--- config.mk ---
export PLATFORM = asap7
export DESIGN_NAME = steer_quad_ctrl_flat
export DESIGN_NICKNAME = d
export VERILOG_FILES = /design/src/rtl/sprint_ctrl_pkg.sv /design/src/rtl/steer_quad_ctrl_if.sv /design/src/rtl/steer_rate_ramp.sv /design/src/rtl/steer_quad_ctrl.sv /design/src/flat_wrapper.sv
export SDC_FILE = /design/constraint.sdc
export NUM_CORES = 1
export LEC_CHECK = 0
export ABC_AREA = 1
export BUFFER_PORTS_ARGS = -buffer_cell BUFx2_ASAP7_75t_R
export CAP_MARGIN = 25
export CORE_MARGIN = 0.75
export CORE_UTILIZATION = 40
export CORNER = BC
export DETAILED_ROUTE_END_ITERATION = 10
export GPL_ROUTABILITY_DRIVEN = 0
export PLACE_DENSITY_LB_ADDON = 0.05
export RECOVER_POWER = 25
export SETUP_SLACK_MARGIN = 15.0
export SLEW_MARGIN = 10
export SYNTH_ARGS = -nofsm -noshare
export SYNTH_HDL_FRONTEND = slang
export SYNTH_HIERARCHICAL = 1
export SYNTH_MINIMUM_KEEP_SIZE = 0
export SYNTH_SLANG_ARGS = --single-unit
--- constraint.sdc ---
# times in ps, capacitances in fF
create_clock -name CLK -period 500 [get_ports CLK]
set_input_delay 0 -clock CLK [delete_from_list [all_inputs] [get_ports CLK]]
set_output_delay 0 -clock CLK [all_outputs]
set_load 10 [all_outputs]
--- src/rtl/sprint_ctrl_pkg.sv ---
// Shared types and helpers for the Sprint1 steering quadrature emulation.
package sprint_ctrl_pkg;

    typedef enum logic [1:0] {
        IDLE = 2'd0,
        RUN  = 2'd1,
        TURN = 2'd2
    } state_t;

    // Quadrature phases in right-turn order; left walks the list backwards.
    localparam logic [1:0] PH0 = 2'b00;
    localparam logic [1:0] PH1 = 2'b01;
    localparam logic [1:0] PH2 = 2'b11;
    localparam logic [1:0] PH3 = 2'b10;

    // One Gray step from the given phase; dir=1 is right, dir=0 is left.
    function automatic logic [1:0] next_phase(input logic [1:0] phase, input logic dir);
        logic [1:0] nxt;
        nxt = PH0;
        case (phase)
            PH0:     nxt = dir ? PH1 : PH3;
            PH1:     nxt = dir ? PH2 : PH0;
            PH2:     nxt = dir ? PH3 : PH1;
            PH3:     nxt = dir ? PH0 : PH2;
            default: nxt = PH0;
        endcase
        return nxt;
    endfunction

endpackage

--- src/rtl/steer_quad_ctrl_if.sv ---
// Joystick request / step-rate configuration inputs and quadrature outputs.
interface steer_quad_ctrl_if #(
    parameter int DIV_W  = 16,
    parameter int RAMP_W = 8
);
    logic              left;
    logic              right;
    logic [DIV_W-1:0]  period_start;
    logic [DIV_W-1:0]  period_min;
    logic [RAMP_W-1:0] ramp_dec;
    logic [1:0]        steer;
    logic              moving;
    logic              dir;
    logic              step_pulse;

    // Joystick mapping side: drives requests and rate settings.
    modport master (
        output left, right, period_start, period_min, ramp_dec,
        input  steer, moving, dir, step_pulse
    );

    // Controller side.
    modport slave (
        input  left, right, period_start, period_min, ramp_dec,
        output steer, moving, dir, step_pulse
    );
endinterface

--- src/rtl/steer_rate_ramp.sv ---
// Step-rate generator: counts cycles since the last step and shortens the
// step period after every step down to a floor.
module steer_rate_ramp #(
    parameter int DIV_W  = 16,
    parameter int RAMP_W = 8
) (
    input  logic              clk,
    input  logic              rst_n,
    input  logic              load,
    input  logic              step,
    input  logic              run,
    input  logic [DIV_W-1:0]  period_start,
    input  logic [DIV_W-1:0]  period_min,
    input  logic [RAMP_W-1:0] ramp_dec,
    output logic              step_due
);

    logic [DIV_W-1:0] counter_q;
    logic [DIV_W-1:0] period_q;
    logic [DIV_W-1:0] period_eff;
    logic [DIV_W-1:0] fmin_raw;
    logic [DIV_W-1:0] fmin_eff;
    logic [DIV_W-1:0] ramp_ext;
    logic [DIV_W-1:0] sat_sub;
    logic [DIV_W-1:0] next_period;

    // A zero period would never match the counter, so it behaves as one cycle.
    assign period_eff = (period_q == '0) ? DIV_W'(1) : period_q;
    assign fmin_raw   = (period_min >= period_start) ? period_start : period_min;
    assign fmin_eff   = (fmin_raw == '0) ? DIV_W'(1) : fmin_raw;
    assign ramp_ext   = DIV_W'(ramp_dec);

    // Saturating period decrement, clamped up to the cruise floor.
    always_comb begin
        sat_sub     = '0;
        next_period = fmin_eff;
        if (period_eff > ramp_ext) begin
            sat_sub = period_eff - ramp_ext;
        end
        if (sat_sub > fmin_eff) begin
            next_period = sat_sub;
        end
    end

    // ">=" rather than "==" so a live shrink of the period steps next cycle.
    assign step_due = run && (counter_q >= (period_eff - DIV_W'(1)));

    // Counter and period register; load wins over step, step over counting.
    always_ff @(posedge clk or negedge rst_n) begin
        if (!rst_n) begin
            counter_q <= '0;
            period_q  <= '0;
        end else if (load) begin
            counter_q <= '0;
            period_q  <= period_start;
        end else if (step) begin
            counter_q <= '0;
            period_q  <= next_period;
        end else if (run) begin
            counter_q <= counter_q + DIV_W'(1);
        end
    end

endmodule

--- src/rtl/steer_quad_ctrl.sv ---
// Steering quadrature encoder emulation: turns left/right joystick requests
// into a ramping-rate two-phase SteerA/SteerB stream for the Sprint1 core.
module steer_quad_ctrl #(
    parameter int DIV_W  = 16,
    parameter int RAMP_W = 8
) (
    input  logic             CLK,
    input  logic             Reset_n,
    steer_quad_ctrl_if.slave bus
);
    import sprint_ctrl_pkg::*;

    state_t     state_q;
    state_t     state_d;
    logic       req_r;
    logic       req_l;
    logic       any_req;
    logic [1:0] steer_q;
    logic       dir_q;
    logic       pulse_q;
    logic       do_step;
    logic       step_dir;
    logic       ramp_load;
    logic       ramp_step;
    logic       ramp_run;
    logic       step_due;

    assign any_req = req_r | req_l;

    // Register the decoded request once; both or neither pressed means none.
    always_ff @(posedge CLK or negedge Reset_n) begin
        if (!Reset_n) begin
            req_r <= 1'b0;
            req_l <= 1'b0;
        end else begin
            req_r <= bus.right & ~bus.left;
            req_l <= bus.left & ~bus.right;
        end
    end

    // State register.
    always_ff @(posedge CLK or negedge Reset_n) begin
        if (!Reset_n) begin
            state_q <= IDLE;
        end else begin
            state_q <= state_d;
        end
    end

    // Next state, step decision and rate-generator control.
    always_comb begin
        state_d   = state_q;
        do_step   = 1'b0;
        step_dir  = dir_q;
        ramp_load = 1'b0;
        ramp_step = 1'b0;
        ramp_run  = 1'b0;
        case (state_q)
            IDLE, TURN: begin
                ramp_load = 1'b1;
                if (any_req) begin
                    do_step  = 1'b1;
                    step_dir = req_r;
                    state_d  = RUN;
                end else begin
                    state_d  = IDLE;
                end
            end
            RUN: begin
                ramp_run = 1'b1;
                if (!any_req) begin
                    state_d   = IDLE;
                    ramp_load = 1'b1;
                end else if (req_r != dir_q) begin
                    state_d   = TURN;
                    ramp_load = 1'b1;
                end else if (step_due) begin
                    do_step   = 1'b1;
                    ramp_step = 1'b1;
                end
            end
            default: begin
                state_d = IDLE;
            end
        endcase
    end

    // Phase, direction and strobe; phase only ever moves one Gray step.
    always_ff @(posedge CLK or negedge Reset_n) begin
        if (!Reset_n) begin
            steer_q <= PH0;
            dir_q   <= 1'b0;
            pulse_q <= 1'b0;
        end else begin
            pulse_q <= do_step;
            if (do_step) begin
                steer_q <= next_phase(steer_q, step_dir);
                dir_q   <= step_dir;
            end
        end
    end

    steer_rate_ramp #(
        .DIV_W  (DIV_W),
        .RAMP_W (RAMP_W)
    ) u_ramp (
        .clk          (CLK),
        .rst_n        (Reset_n),
        .load         (ramp_load),
        .step         (ramp_step),
        .run          (ramp_run),
        .period_start (bus.period_start),
        .period_min   (bus.period_min),
        .ramp_dec     (bus.ramp_dec),
        .step_due     (step_due)
    );

    assign bus.steer      = steer_q;
    assign bus.moving     = (state_q == RUN);
    assign bus.dir        = dir_q;
    assign bus.step_pulse = pulse_q;

endmodule

--- src/flat_wrapper.sv ---
// flat-port wrapper written by rule: the top's interface ports become plain ports
module steer_quad_ctrl_flat import sprint_ctrl_pkg::*;
#(
    parameter int DIV_W  = 16,
    parameter int RAMP_W = 8
)
  (CLK, Reset_n, bus_left, bus_right, bus_period_start, bus_period_min, bus_ramp_dec, bus_steer, bus_moving, bus_dir, bus_step_pulse);
  steer_quad_ctrl_if #(.DIV_W(DIV_W), .RAMP_W(RAMP_W)) bus_i ();
  input  logic CLK;
  input  logic Reset_n;
  input wire logic [$bits(bus_i.left)-1:0] bus_left;
  input wire logic [$bits(bus_i.right)-1:0] bus_right;
  input wire logic [$bits(bus_i.period_start)-1:0] bus_period_start;
  input wire logic [$bits(bus_i.period_min)-1:0] bus_period_min;
  input wire logic [$bits(bus_i.ramp_dec)-1:0] bus_ramp_dec;
  output wire logic [$bits(bus_i.steer)-1:0] bus_steer;
  output wire logic [$bits(bus_i.moving)-1:0] bus_moving;
  output wire logic [$bits(bus_i.dir)-1:0] bus_dir;
  output wire logic [$bits(bus_i.step_pulse)-1:0] bus_step_pulse;
  assign bus_i.left = bus_left;
  assign bus_i.right = bus_right;
  assign bus_i.period_start = bus_period_start;
  assign bus_i.period_min = bus_period_min;
  assign bus_i.ramp_dec = bus_ramp_dec;
  assign bus_steer = bus_i.steer;
  assign bus_moving = bus_i.moving;
  assign bus_dir = bus_i.dir;
  assign bus_step_pulse = bus_i.step_pulse;
  steer_quad_ctrl #(.DIV_W(DIV_W), .RAMP_W(RAMP_W)) u_core (.CLK(CLK), .Reset_n(Reset_n), .bus(bus_i));
endmodule
Word-level counts from Yosys, hierarchy flattened

Index checks and enable logic that the tools add are counted.

Register bits after elaboration: 40
Bits of input ports: 44
Output and inout port bits: 5
Word-level logic and storage cells: 66

Add/sub/neg operators: 3
Magnitude comparators: 4
Eq/ne operators: 7
Muxes and demuxes: 31
Bitwise logic cells: 5
Reductions and logical operators: 8

Operators by type and width:

| cell                                                | number |
|---|---|
| two-way mux 16 bit                                  | 10 |
| greater-or-equal comparator 16 bit                  | 2 |
| logical NOT 16 bit                                  | 2 |
| adder 16 x 1 -> 16 bit (second input constant)      | 1 |
| > comparator 16 bit                                 | 1 |
| > comparator 16 x 8 -> 1 bit                        | 1 |
| subtractor 16 x 1 -> 16 bit (second input constant) | 1 |
| subtractor 16 x 8 -> 16 bit                         | 1 |
| two-way mux 2 bit                                   | 6 |
| two-way mux 1 bit                                   | 11 |
| one-hot mux 2 bit (4 select lines)                  | 1 |
| == test 2 bit (second input constant)               | 3 |
| == test 2 x 1 -> 1 bit (second input constant)      | 2 |
| logical NOT 2 bit                                   | 2 |
| one-hot mux 1 bit (2 select lines)                  | 2 |
| one-hot mux 2 bit (2 select lines)                  | 1 |
| != test 3 bit (second input constant)               | 1 |
| nonzero test 3 bit                                  | 1 |
| bitwise AND 1 bit                                   | 2 |
| inverter 1 bit                                      | 2 |
| nonzero test 2 bit                                  | 1 |
| OR reduction 2 bit                                  | 1 |
| logical AND 1 bit                                   | 1 |
| != test 1 bit                                       | 1 |
| bitwise OR 1 bit                                    | 1 |

Depth between registers and ports, before layout

Gate-level depths: netlist of the first run.

Depth in word-level cells: 11
Gate-level depth with buffers: 25
Mapped depth without buffers: 24

By module

Netlist of the first run, hierarchy kept.

Modules (own cells, without submodules):

| module          | times used | cells each | area each (sq um) | sequential area each (sq um) |
|---|---|---|---|---|
| steer_rate_ramp | 1          | 720        | 80.321            | 12.131 |
| steer_quad_ctrl | 1          | 40         | 6.022             | 3.033 |

Least setup slack after synthesis of the first run

No wires, ideal clock.

Path type: reg-to-reg
Start: register u_core.u_ramp.period_q[13]
End: register u_core.u_ramp.period_q[10]
Setup time: 15.0 ps
Arrival: 455.7 ps
Data required time: 485.0 ps
Slack: 29.3 ps
Stages on the path, launching flop included: 25
Buffers on the path: 1
Period minus slack after synthesis: 470.7 ps
Cells stage by stage: DFFASRHQNx1 > AND2x4 > AND3x1 > NAND2x1 > OAI21x1 > NOR2x1 > AND2x2 > AND3x1 > NAND2x1 > NOR2x1 > NOR2x1 > XOR2x2 > NOR2x1 > AND4x1 > NAND2x1 > AOI21x1 > OAI21x1 > AOI21x1 > AND2x2 > NOR2x1 > INVx1 > BUFx2 > OA21x2 > OAI21x1 > NAND2x1

Cells in the longest elaborated chain, start to end: 10
Elaborated cells between the ends (all ways): 17
Classes of those cells: 2 x add/sub; 3 x order compare; 9 x mux; 3 x reduce/logical

Ends and longest elaborated chain:

| what                                    | line                  | RTL |
|---|---|---|
| from (decl)                             | steer_rate_ramp.sv:19 | `logic [DIV_W-1:0] period_q;` |
| from (signal assigned)                  | steer_rate_ramp.sv:55 | `period_q <= period_start;` |
| from (signal assigned)                  | steer_rate_ramp.sv:58 | `period_q <= next_period;` |
| logical NOT 16 bit                      | steer_rate_ramp.sv:28 | `assign period_eff = (period_q == '0) ? DIV_W'(1) : period_q;` |
| two-way mux 16 bit (*)                  | steer_rate_ramp.sv:28 |  |
| subtractor 16 x 1 -> 16 bit (*)         | steer_rate_ramp.sv:46 | `assign step_due = run && (counter_q >= (period_eff - DIV_W'(1)));` |
| greater-or-equal comparator 16 bit (*)  | steer_rate_ramp.sv:46 |  |
| logical AND 1 bit (*)                   | steer_rate_ramp.sv:46 |  |
| via u_core.step_due                     | steer_quad_ctrl.sv:26 | `logic step_due;` |
| two-way mux 1 bit (*)                   | steer_quad_ctrl.sv:77 | `end else if (step_due) begin` |
| two-way mux 1 bit (*)                   | steer_quad_ctrl.sv:74 | `end else if (req_r != dir_q) begin` |
| two-way mux 1 bit (*)                   | steer_quad_ctrl.sv:71 | `if (!any_req) begin` |
| two-way mux 1 bit (*)                   | steer_quad_ctrl.sv:58 | `case (state_q)` |
| via u_core.ramp_step                    | steer_quad_ctrl.sv:24 | `logic ramp_step;` |
| nonzero test 2 bit (no source line) (*) | -                     |  |

The timed path passes the listed nets; every way through them passes the cells marked *. The select of a mux whose other input is x is not followed.
A chain may end at the register's enable or synchronous reset.

Worst setup path after layout of the first run

Start: register u_core.u_ramp.period_q[11]
End: register u_core.u_ramp.period_q[7]

Cells in the longest elaborated chain, start to end: 10
Elaborated cells between the ends (all ways): 17
Classes of those cells: 2 x add/sub; 3 x order compare; 9 x mux; 3 x reduce/logical

Ends and longest elaborated chain:

| what                                | line |
|---|---|
| logical NOT 16 bit                  | steer_rate_ramp.sv:28 |
| two-way mux 16 bit (*)              | steer_rate_ramp.sv:28 |
| subtractor 16 x 1 -> 16 bit         | steer_rate_ramp.sv:46 |
| greater-or-equal comparator 16 bit  | steer_rate_ramp.sv:46 |
| logical AND 1 bit                   | steer_rate_ramp.sv:46 |
| two-way mux 1 bit                   | steer_quad_ctrl.sv:77 |
| two-way mux 1 bit                   | steer_quad_ctrl.sv:74 |
| two-way mux 1 bit                   | steer_quad_ctrl.sv:71 |
| two-way mux 1 bit                   | steer_quad_ctrl.sv:58 |
| nonzero test 2 bit (no source line) | - |

Every way passes the cells marked *; elsewhere a longest branch is shown, timed or not. The select of a mux whose other input is x is not followed.

==> flow_summary.yaml, run 1 <==
placed_design:
  placed_area_um2: 93.5
  dp_hpwl_um: 1480
  port_buffers: 48
  placed_cells: 946
finish:
  drive_gt1_share_pct: 31.6
  design_area_um2: 99.0
  multi_input_area_um2: 62.9
  fin_util_pct: 46.4
  instances_no_fill: 1015
  seq_area_um2: 15.2
  fillers: 1232
  final_nets: 951
  syn_to_final_growth_pct: 14.7
  antenna-diode-count: 0
route:
  first_pass_iters: 3
  ant_nets: 0
  drt_iter0_drc: 55
  dr_total_vias: 6424
  wl_per_cell_um: 1.77
  drt_wl_total_um: 1800
  viasPerCell: 6.33
  post-route-drc-count: 0
logic_synthesis:
  synth-xor-area-share_pct: 8.21
  ys_warn_count: 34
  ys.flop_type: "DFFASRHQNx1"
  ys_seq_area_share_pct: 17.6
  synth_compound_area_share_pct: 25.4
  syn_avg_cell_area_um2: 0.114
  synthCells: 760
  synthArstFlopShare_pct: 100
  synth.distinct_cells: 39
  synth_comb_area_leader: "simple AND/OR/NAND/NOR gates"
  synth_simple_gate_area_share_pct: 37.1
  synth_area_um2: 86.3
  ys_ff_latch: 40
  yosys.area_share.adder_pct: 2.21
global_route:
  grt_pass1_vias: 6206
  overflow: 0
  grt_pass1_wl_um: 2980
  grt_usage_pct: 8.67
  grt_max_degree: 38
floorplan:
  fp.dieW_um: 16.2
  core.rowCount: 54
  die_h_um: 16.2
  design.core.area_um2: 213
  dieArea_um2: 262
  start_util_pct: 40.5
  ios: 49
power_and_ir_drop:
  peakVddDrop_v: 0.00208
  power.leakage_nw: 58.3
  finalPower_mw: 0.910
  powerDensity_nw_per_um2: 9190
timing:
  min_period_ps: 466
  fin_setup_tns_ps: 0
  finalHoldViolations: 0
  slew_violations: 0
  worst_slew_pin_slew_ps: 131
  setup_viol_count_final: 0
  slew_headroom_pct: 59.0
  fmax_mhz: 2150
  period_share_pct: 93.2
  rsz0062_at_grt: "no"
  skew_ps: 3.78
cts:
  cts_root_buf: "BUFx4"
  cts_resized: 0
  clkTransAtPathRegs_ps: 22
  cts-htree-levels: 2
  cts_sinks: 40
  clock_latency_ps: 44
  cts_buffer_depth: 2
  cts_tree: "built"
  cts_buffers: 5
setup_path:
  required_ps: 530
  arrival_ps: 496
  crit_type: "reg2reg"
  crit_path_end_kind: "register"
  start_kind: "register"
  crit_fanout: 16
outcome:
  status: "completed"
hold_path:
  hp-class: "in2reg"
flow_run:
  max-cap-violations: 0
[sequential cells by signal, indices dropped and copies added, names as in the netlist]
register,cells
u_core/bus.steer,2
u_core/u_ramp/period_q,16
u_core/bus.dir,1
u_core/u_ramp/counter_q,16
u_core/req_l,1
u_core/bus.step_pulse,1
u_core/state_q,2
u_core/req_r,1
[final cells by class]
class | count | share of cell area [%]
inverters | 120 | 5.40
tie cells | 40 | 1.77
clock buffers | 5 | 0.515
repair buffers | 126 | 10.0
flip-flops and latches | 40 | 15.3
well taps | 108 | 3.18
multi-input cells | 573 | 63.5
clock inverters | 3 | 0.265
[worst paths after layout]
check | start | endpoint | slack, ps | depth (start not counted)
min | bus_period_min[7] | u_core/u_ramp/period_q[7]$_DFFE_PN0P_ | 3 | 5
max | u_core/u_ramp/period_q[11]$_DFFE_PN0P_ | u_core/u_ramp/period_q[7]$_DFFE_PN0P_ | 34 | 25
max in group asynchronous | Reset_n | u_core/bus.steer[0]$_DFFE_PN0P_ | 435 | 6
min reg2reg | u_core/u_ramp/period_q[15]$_DFFE_PN0P_ | u_core/u_ramp/period_q[15]$_DFFE_PN0P_ | 46 | 1
min in group asynchronous | Reset_n | u_core/u_ramp/period_q[10]$_DFFE_PN0P_ | 8 | 6
max reg2reg | u_core/u_ramp/period_q[11]$_DFFE_PN0P_ | u_core/u_ramp/period_q[7]$_DFFE_PN0P_ | 34 | 25
[cell families (layout without fill, tap and decap cells)]
family / count (synthesis) / count (layout)
other: 2 / 40
AOI/OAI and AO/OA: 194 / 194
xor gates and xnor gates: 44 / 44
and+or+nand+nor: 321 / 321
adders and majority gates: 14 / 14
buffers and inverters: 145 / 254
DFF: 40 / 40
[cell usage after synthesis, types with 20 or more instances]
cell | number | area (µm²)
AND2x2 | 23 | 2.01
NAND2x1 | 116 | 10.1
XOR2x2 | 32 | 5.13
DFFASRHQNx1 | 40 | 15.2
OA21x2 | 30 | 3.06
OAI21x1 | 103 | 12.0
INVx1 | 114 | 4.99
NOR2x1 | 78 | 6.82
AOI21x1 | 32 | 3.73
AO21x1 | 20 | 1.75
AND3x1 | 28 | 2.45
NAND3x1 | 25 | 4.01
[layout by cell type (no fill, tap or decap), types with 6 or more instances in the layout]
cell type,count
BUFx3,22
OA21x2,30
XOR2x2,32
BUFx6f,6
AO21x1,20
BUFx2,98
OR2x2,12
NOR2x2,12
DFFASRHQNx1,40
NOR2x1,78
MAJx2,13
TIEHIx1,40
AND2x2,23
XNOR2x2,10
NAND3x1,25
NAND2x1,116
NAND2x2,12
INVx1,114
AND3x1,28
AOI21x1,32
OAI21x1,103
[power by group]
| part | leakage [nW] | switching [mW] | internal, mW |
|---|---|---|---|
| Sequential | 4.39 | 0.0195 | 0.116 |
| Clock | 0.576 | 0.0474 | 0.0281 |
| Combinational | 53.3 | 0.409 | 0.290 |
[what timing repair did]
| item | 4_1_cts | 5_1_grt |
|---|---|---|
| gates cloned | 0 | 0 |
| endpoints found under the hold margin | 58 | 0 |
| endpoints found under the setup margin | 14 | 16 |
| pin swaps | 0 | 2 |
| hold buffers | 50 | 0 |
| setup buffers | 3 | 8 |
[metal layers]
layer,GRT usage [%],routed length [µm]
M5,1.42,27
M6,0,0
M3,18.2,919
M2,21.4,790
M7,0,0
M4,0.840,63
[critical path, cell delays in order (launching register included)]
cell and delay, ps:
DFFASRHQNx1 47, AND2x2 19, AND3x1 19, NAND2x1 11, OAI21x1 22, NOR2x2 14, FAx1 23, AO21x1 24
AOI21x1 12, OAI21x1 15, OAI21x1 18, NAND2x2 27, BUFx3 27, AND2x2 20, NAND2x1 9, OAI21x1 9
NOR3x1 15, NAND2x2 12, INVx2 8, NAND2x2 9, NOR2x1 11, AOI21x1 12, BUFx6f 24, AND2x2 19
OAI21x1 9, NAND2x1 9
[through the flow]
| stage | setup WS (ps) | hold WS [ps] |
|---|---|---|
| after floorplan | 29.3 | -16.9 |
| after global placement | 17.8 | 9.01 |
| after detailed placement | 7.54 | 9.49 |
| after CTS | 18.1 | 3.12 |
| after global routing | 14.2 | 4.12 |
| final | 33.8 | 3.50 |
(Power assumes the default switching activity.)
==> run 2: changes to the inputs <==
ABC_AREA = 0   (was 1)
==> flow_summary.yaml, run 2 <==
setup_path:
  required_ps: 528
  crit_fanout: 14
  crit_type: "reg2reg"
  reg2reg_from: "u_core/u_ramp/period_q[15]$_DFFE_PN0P_"
  arrival_ps: 506
  rr_worst_depth: 18
  r2r-end: "u_core/u_ramp/period_q[1]$_DFFE_PN0P_"
  crit_path_end_kind: "register"
  rrSetupSlack_ps: 22
  start_kind: "register"
logic_synthesis:
  synth_common_cells: "51 x INVx1, 40 x DFFASRHQNx1, 36 x NAND2x1, 36 x XNOR2x2"
  synth_area_um2: 73.1
  ys_seq_area_share_pct: 20.7
  syn_avg_cell_area_um2: 0.130
  synth.area.top_cells: "DFFASRHQNx1 21%, XNOR2x2 7.9%, NAND2x1 4.3%, OA211x2 4.3%, OA21x2 4.0%"
  synthArstFlopShare_pct: 100
  synth_largest_area_cell: "DFFASRHQNx1"
  ys.flop_type: "DFFASRHQNx1"
  synth_top_cell_area_share_pct: 20.7
  ys_warn_count: 34
  synth.distinct_cells: 55
  synthCells: 564
  ys_ff_latch: 40
  yosysMostFrequentCell: "INVx1"
route:
  first_pass_iters: 4
  ant_nets: 0
  wl_per_cell_um: 2.09
  drt_wl_total_um: 1670
  viasPerCell: 7.23
  post-route-drc-count: 0
  drt_iter0_drc: 132
  dr_total_vias: 5773
global_route:
  grt_max_degree: 41
  grt_pass1_vias: 5370
  overflow: 0
  grt_usage_pct: 9.02
  grt_pass1_wl_um: 2650
floorplan:
  fp.dieW_um: 15.0
  dieArea_um2: 226
  core.rowCount: 49
  start_util_pct: 40.9
  ios: 49
  design.core.area_um2: 179
  die_h_um: 15.0
finish:
  final_nets: 745
  fillers: 984
  biggestRegsByFlops: "u_core/u_ramp/counter_q (16), u_core/u_ramp/period_q (16)"
  layout_common_cells: "92 x BUFx2, 51 x INVx1, 40 x DFFASRHQNx1, 40 x TIEHIx1"
  syn_to_final_growth_pct: 15.6
  final_common_cell: "BUFx2"
  drive_gt1_share_pct: 48.8
  antenna-diode-count: 0
  instances_no_fill: 799
timing:
  worst_slew_pin_slew_ps: 139
  setup_viol_count_final: 0
  fmax_mhz: 2090
  holdWs_ps: -1.81
  rsz0062_at_grt: "yes"
  worst_slack_ps: 22.1
  fin_setup_tns_ps: 0
  min_period_ps: 478
  skew_ps: 3.08
  slew_violations: 0
  finalHoldViolations: 2
  period_share_pct: 95.6
  slew_headroom_pct: 56.5
power_and_ir_drop:
  powerDensity_nw_per_um2: 7120
  peakVddDrop_v: 0.00232
  power.leakage_nw: 48.5
cts:
  cts-htree-levels: 2
  cts_root_buf: "BUFx4"
  cts_buffers: 5
  cts_sinks: 40
  clkTransAtPathRegs_ps: 18
  cts_tree: "built"
  cts_buffer_depth: 2
  cts_resized: 0
  clock_latency_ps: 43
flow_run:
  max-cap-violations: 0
placed_design:
  pre_cts_ws_ps: 26.5
  placed_cells: 741
  dp_hpwl_um: 1370
  port_buffers: 48
outcome:
  status: "finished, violations left"
  failed_checks: "hold timing"
hold_path:
  hp-class: "in2async"
==> run 2: cell count changes after synthesis, sizes merged, moves of 8 or more <==
cell   delta
OR3      +27
OAI21    -85
AO22      +8
OA211    +27
AO221     +9
NAND2    -92
NAND3    -25
AOI21     -8
INV      -66
XOR2     -20
XNOR2    +31
OA222    +12
NOR2     -71
==> run 2: metal layers <==
metal | vias up | global-route usage (%) | wire length (µm)
M3 | 196 | 20.3 | 896
M2 | 3276 | 20.4 | 680
M7 | - | 0 | 0
M4 | 15 | 1.36 | 76
M5 | 0 | 1.28 | 18
M6 | 0 | 0 | 0
M1 | 2286 | - | -
==> run 2: layout make-up <==
class | count | area, µm² | area share (%)
tie cells | 40 | 1.75 | 2.07
well taps | 98 | 2.86 | 3.38
repair buffers | 120 | 9.27 | 11.0
multi-input cells | 439 | 51.9 | 61.4
flip-flops and latches | 40 | 15.2 | 17.9
clock buffers | 8 | 1.15 | 1.36
inverters | 54 | 2.42 | 2.86
==> run 2: how the worst max path moves through the flow <==
stage	to	cells after the start	slack, ps	startpoint
2_1_floorplan	u_core/u_ramp/period_q[8]$_DFFE_PN0P_	21	13	u_core/u_ramp/period_q[11]$_DFFE_PN0P_
6_report	u_core/u_ramp/period_q[1]$_DFFE_PN0P_	18	22	u_core/u_ramp/period_q[15]$_DFFE_PN0P_
3_5_place_dp	u_core/u_ramp/period_q[8]$_DFFE_PN0P_	18	27	u_core/u_ramp/period_q[15]$_DFFE_PN0P_
3_3_place_gp	u_core/u_ramp/period_q[8]$_DFFE_PN0P_	18	30	u_core/u_ramp/period_q[8]$_DFFE_PN0P_
5_1_grt	u_core/u_ramp/period_q[1]$_DFFE_PN0P_	18	11	u_core/u_ramp/period_q[15]$_DFFE_PN0P_
4_1_cts	u_core/u_ramp/period_q[8]$_DFFE_PN0P_	18	22	u_core/u_ramp/period_q[15]$_DFFE_PN0P_
==> run 2: metrics by stage <==
| step | area, µm² | utilization [%] | power [mW] | hold WS, ps |
|---|---|---|---|---|
| floorplan | 74.8 | - | 0.453 | -16.9 |
| finish | 84.5 | 47.3 | 0.602 | -1.81 |
| global placement | 79.5 | 44.5 | 0.485 | 9.52 |
| CTS | 83.9 | 47.0 | 0.594 | 1.82 |
| detailed placement | 79.5 | 44.5 | 0.486 | 9.36 |
| global route | 84.5 | 47.3 | 0.623 | 0.967 |
==> run 2: kinds of logic after synthesis <==
kind of cell               count (synthesis)  synth area share [%]
AOI/OAI and AO/OA                        188                  33.0
and+or+nand+nor                          185                  23.7
buffers and inverters                     83                  8.16
xor gates and xnor gates                  55                  12.2
DFF                                       40                  20.7
adders and majority gates                 11                  2.07
other                                      2                 0.120
==> run 2: critical path, stage by stage, from the launching register on <==
cell and delay, ps:
DFFASRHQNx1 45, AND4x2 22, AND5x2 23, BUFx3 20, OR4x2 34, OR2x2 21
NOR2x1 17, AND2x2 22, AND3x1 22, XNOR2x2 26, OA22x2 18, OA211x2 27
AO222x2 28, AO221x1 24, AOI21x1 11, AND3x1 28, NAND2x1 29, INVx1 18
AO222x2 23
==> run 2: power breakdown <==
| group | switching, mW | internal [mW] |
|---|---|---|
| Sequential | 0.00810 | 0.0998 |
| Clock | 0.0410 | 0.0598 |
| Combinational | 0.197 | 0.196 |
| Total | 0.246 | 0.355 |
==> run 2: repair_timing <==
item / in CTS / in global routing
endpoints found under the hold margin: 58 / 0
setup endpoints to repair: 0 / 16
hold buffers: 44 / 0
setup buffers: 0 / 6
==> run 3: changes to the inputs <==
SYNTH_HIERARCHICAL = not set   (was 1)
SYNTH_MINIMUM_KEEP_SIZE = not set   (was 0)
==> flow_summary.yaml, run 3 <==
outcome:
  status: "completed"
logic_synthesis:
  synth.area.top_cells: "DFFASRHQNx1 20%, AO21x1 6.0%, XNOR2x2 5.7%, NAND2x1 5.5%, AND2x2 4.2%"
  synth.distinct_cells: 43
  synth_top_cell_area_share_pct: 20.0
  synth_common_cells: "61 x INVx1, 52 x AO21x1, 48 x NAND2x1"
  ys_seq_area_share_pct: 20.0
  ys.flop_type: "DFFASRHQNx1"
  synthCells: 615
  synth_area_um2: 75.8
  yosysMostFrequentCell: "INVx1"
  ys_ff_latch: 40
  syn_avg_cell_area_um2: 0.123
  synthArstFlopShare_pct: 100
  synth_largest_area_cell: "DFFASRHQNx1"
  ys_warn_count: 1
route:
  viasPerCell: 7.53
  m2_length_um: 739
  drt_wl_total_um: 1850
  first_pass_iters: 2
  dr_total_vias: 6253
  m3WireLength_um: 968
  ant_nets: 0
  routed-wl-m4_um: 112
  post-route-drc-count: 0
  drt_iter0_drc: 160
  dr.max_layer_used: "M5"
  wl_per_cell_um: 2.23
setup_path:
  arrival_ps: 499
  required_ps: 530
  rrSetupSlack_ps: 31
  crit_fanout: 17
  crit_type: "reg2reg"
  rr_worst_depth: 18
  start_kind: "register"
  r2r-end: "u_core.u_ramp.period_q[4]$_DFFE_PN0P_"
  reg2reg_from: "u_core.u_ramp.period_q[12]$_DFFE_PN0P_"
  crit_path_end_kind: "register"
floorplan:
  design.core.area_um2: 185
  ios: 49
  start_util_pct: 40.9
  core.rowCount: 50
  die_h_um: 15.3
  dieArea_um2: 233
  fp.dieW_um: 15.3
finish:
  final_nets: 774
  fin_util_pct: 46.7
  fillers: 975
  drive_gt1_share_pct: 38.9
  multi_input_area_um2: 55.2
  seq_area_um2: 15.2
  antenna-diode-count: 0
  biggestRegsByFlops: "u_core.u_ramp.counter_q (16), u_core.u_ramp.period_q (16)"
  final_common_cell: "BUFx2"
  syn_to_final_growth_pct: 14.2
  layout_common_cells: "82 x BUFx2, 61 x INVx1, 52 x AO21x1"
  design_area_um2: 86.5
power_and_ir_drop:
  peakVddDrop_v: 0.00142
  finalPower_mw: 0.613
  power.leakage_nw: 47.6
  powerDensity_nw_per_um2: 7080
placed_design:
  port_buffers: 48
  dp_hpwl_um: 1500
  placed_area_um2: 82.8
cts:
  cts_root_buf: "BUFx4"
  cts_tree: "built"
  clkTransAtPathRegs_ps: 20
  cts_buffer_depth: 2
  cts_resized: 0
  cts_buffers: 5
  clock_latency_ps: 44
  cts_sinks: 40
  cts-htree-levels: 2
hold_path:
  hold_start: "bus_period_start[5]"
  whs_path_depth: 4
  hp-class: "in2reg"
  holdPathEnd: "u_core.u_ramp.period_q[5]$_DFFE_PN0P_"
global_route:
  grt_pass1_vias: 5765
  overflow: 0
  grt_max_degree: 41
  grt_pass1_wl_um: 2900
  grt_usage_pct: 9.76
timing:
  fmax_mhz: 2130
  skew_ps: 3.49
  holdWs_ps: 1.07
  rsz0062_at_grt: "no"
  slew_headroom_pct: 52.1
  worst_slew_pin_slew_ps: 153
  period_share_pct: 93.7
  min_period_ps: 469
  setup_viol_count_final: 0
  slew_violations: 0
  fin_setup_tns_ps: 0
  finalHoldViolations: 0
flow_run:
  max-cap-violations: 0
## run 3: worst max path at each step
stage	start	end	slack [ps]	cells after the start
6_report	u_core.u_ramp.period_q[12]$_DFFE_PN0P_	u_core.u_ramp.period_q[4]$_DFFE_PN0P_	31	18
5_1_grt	u_core.u_ramp.period_q[12]$_DFFE_PN0P_	u_core.u_ramp.period_q[4]$_DFFE_PN0P_	20	18
3_3_place_gp	u_core.u_ramp.period_q[12]$_DFFE_PN0P_	u_core.u_ramp.period_q[12]$_DFFE_PN0P_	35	17
3_5_place_dp	u_core.u_ramp.period_q[12]$_DFFE_PN0P_	u_core.u_ramp.period_q[12]$_DFFE_PN0P_	29	17
2_1_floorplan	u_core.u_ramp.period_q[1]$_DFFE_PN0P_	u_core.u_ramp.period_q[11]$_DFFE_PN0P_	30	19
4_1_cts	u_core.u_ramp.period_q[12]$_DFFE_PN0P_	u_core.u_ramp.period_q[4]$_DFFE_PN0P_	25	17
## run 3: worst max-delay path: stages (launching register included)
cell	delay, ps
DFFASRHQNx1	58
AND4x2	38
NAND2x1	10
OA211x2	32
FAx1	29
MAJx2	26
AO21x1	20
AO31x2	19
AO31x2	24
BUFx3	28
AND2x2	21
XNOR2x2	22
AOI21x1	8
NAND3x1	19
NOR2x1	13
AO21x2	28
AOI21x1	13
BUFx6f	17
AO221x1	20
## run 3: metal layers
layer	global-route usage (%)	up-vias
M1	-	2411
M2	22.3	3540
M3	21.4	276
M4	1.45	26
M5	1.81	0
M6	0	0
M7	0	-
## run 3: power breakdown
| group | total, mW | switching [mW] | internal (mW) | leakage, nW |
|---|---|---|---|---|
| sequential | 0.114 | 0.0117 | 0.102 | 4.38 |
| clock | 0.102 | 0.0421 | 0.0598 | 0.989 |
| combinational | 0.397 | 0.205 | 0.192 | 42.2 |
## run 3: kinds of logic after synthesis
group	after synthesis	share of synthesized area, %
flops	40	20.0
buf+inv	94	7.14
other cells	1	0.0577
compound gates	225	37.0
simple gates	203	24.9
xor+xnor	45	9.60
fa+ha+maj	7	1.31
## run 3: area by class of cell
type	count	share of cell area, %
Multi-Input combinational cell	480	63.8
Sequential cell	40	17.5
Timing Repair Buffer	101	8.90
Tap cell	100	3.37
Inverter	61	3.08
Tie cell	40	2.02
Clock buffer	8	1.33
## run 3: what timing repair did
| item | in CTS | in global routing |
|---|---|---|
| endpoints found under the hold margin | 58 | 2 |
| setup buffers | 0 | 1 |
| setup endpoints to repair | 0 | 13 |
| hold buffers | 33 | 1 |
## run 3: stage by stage
stage	cells	worst slack (ps)
floorplan	654	30.2
global placement	787	35.3
detailed placement	787	28.5
CTS	828	25.2
global route	830	19.9
finish	830	31.3
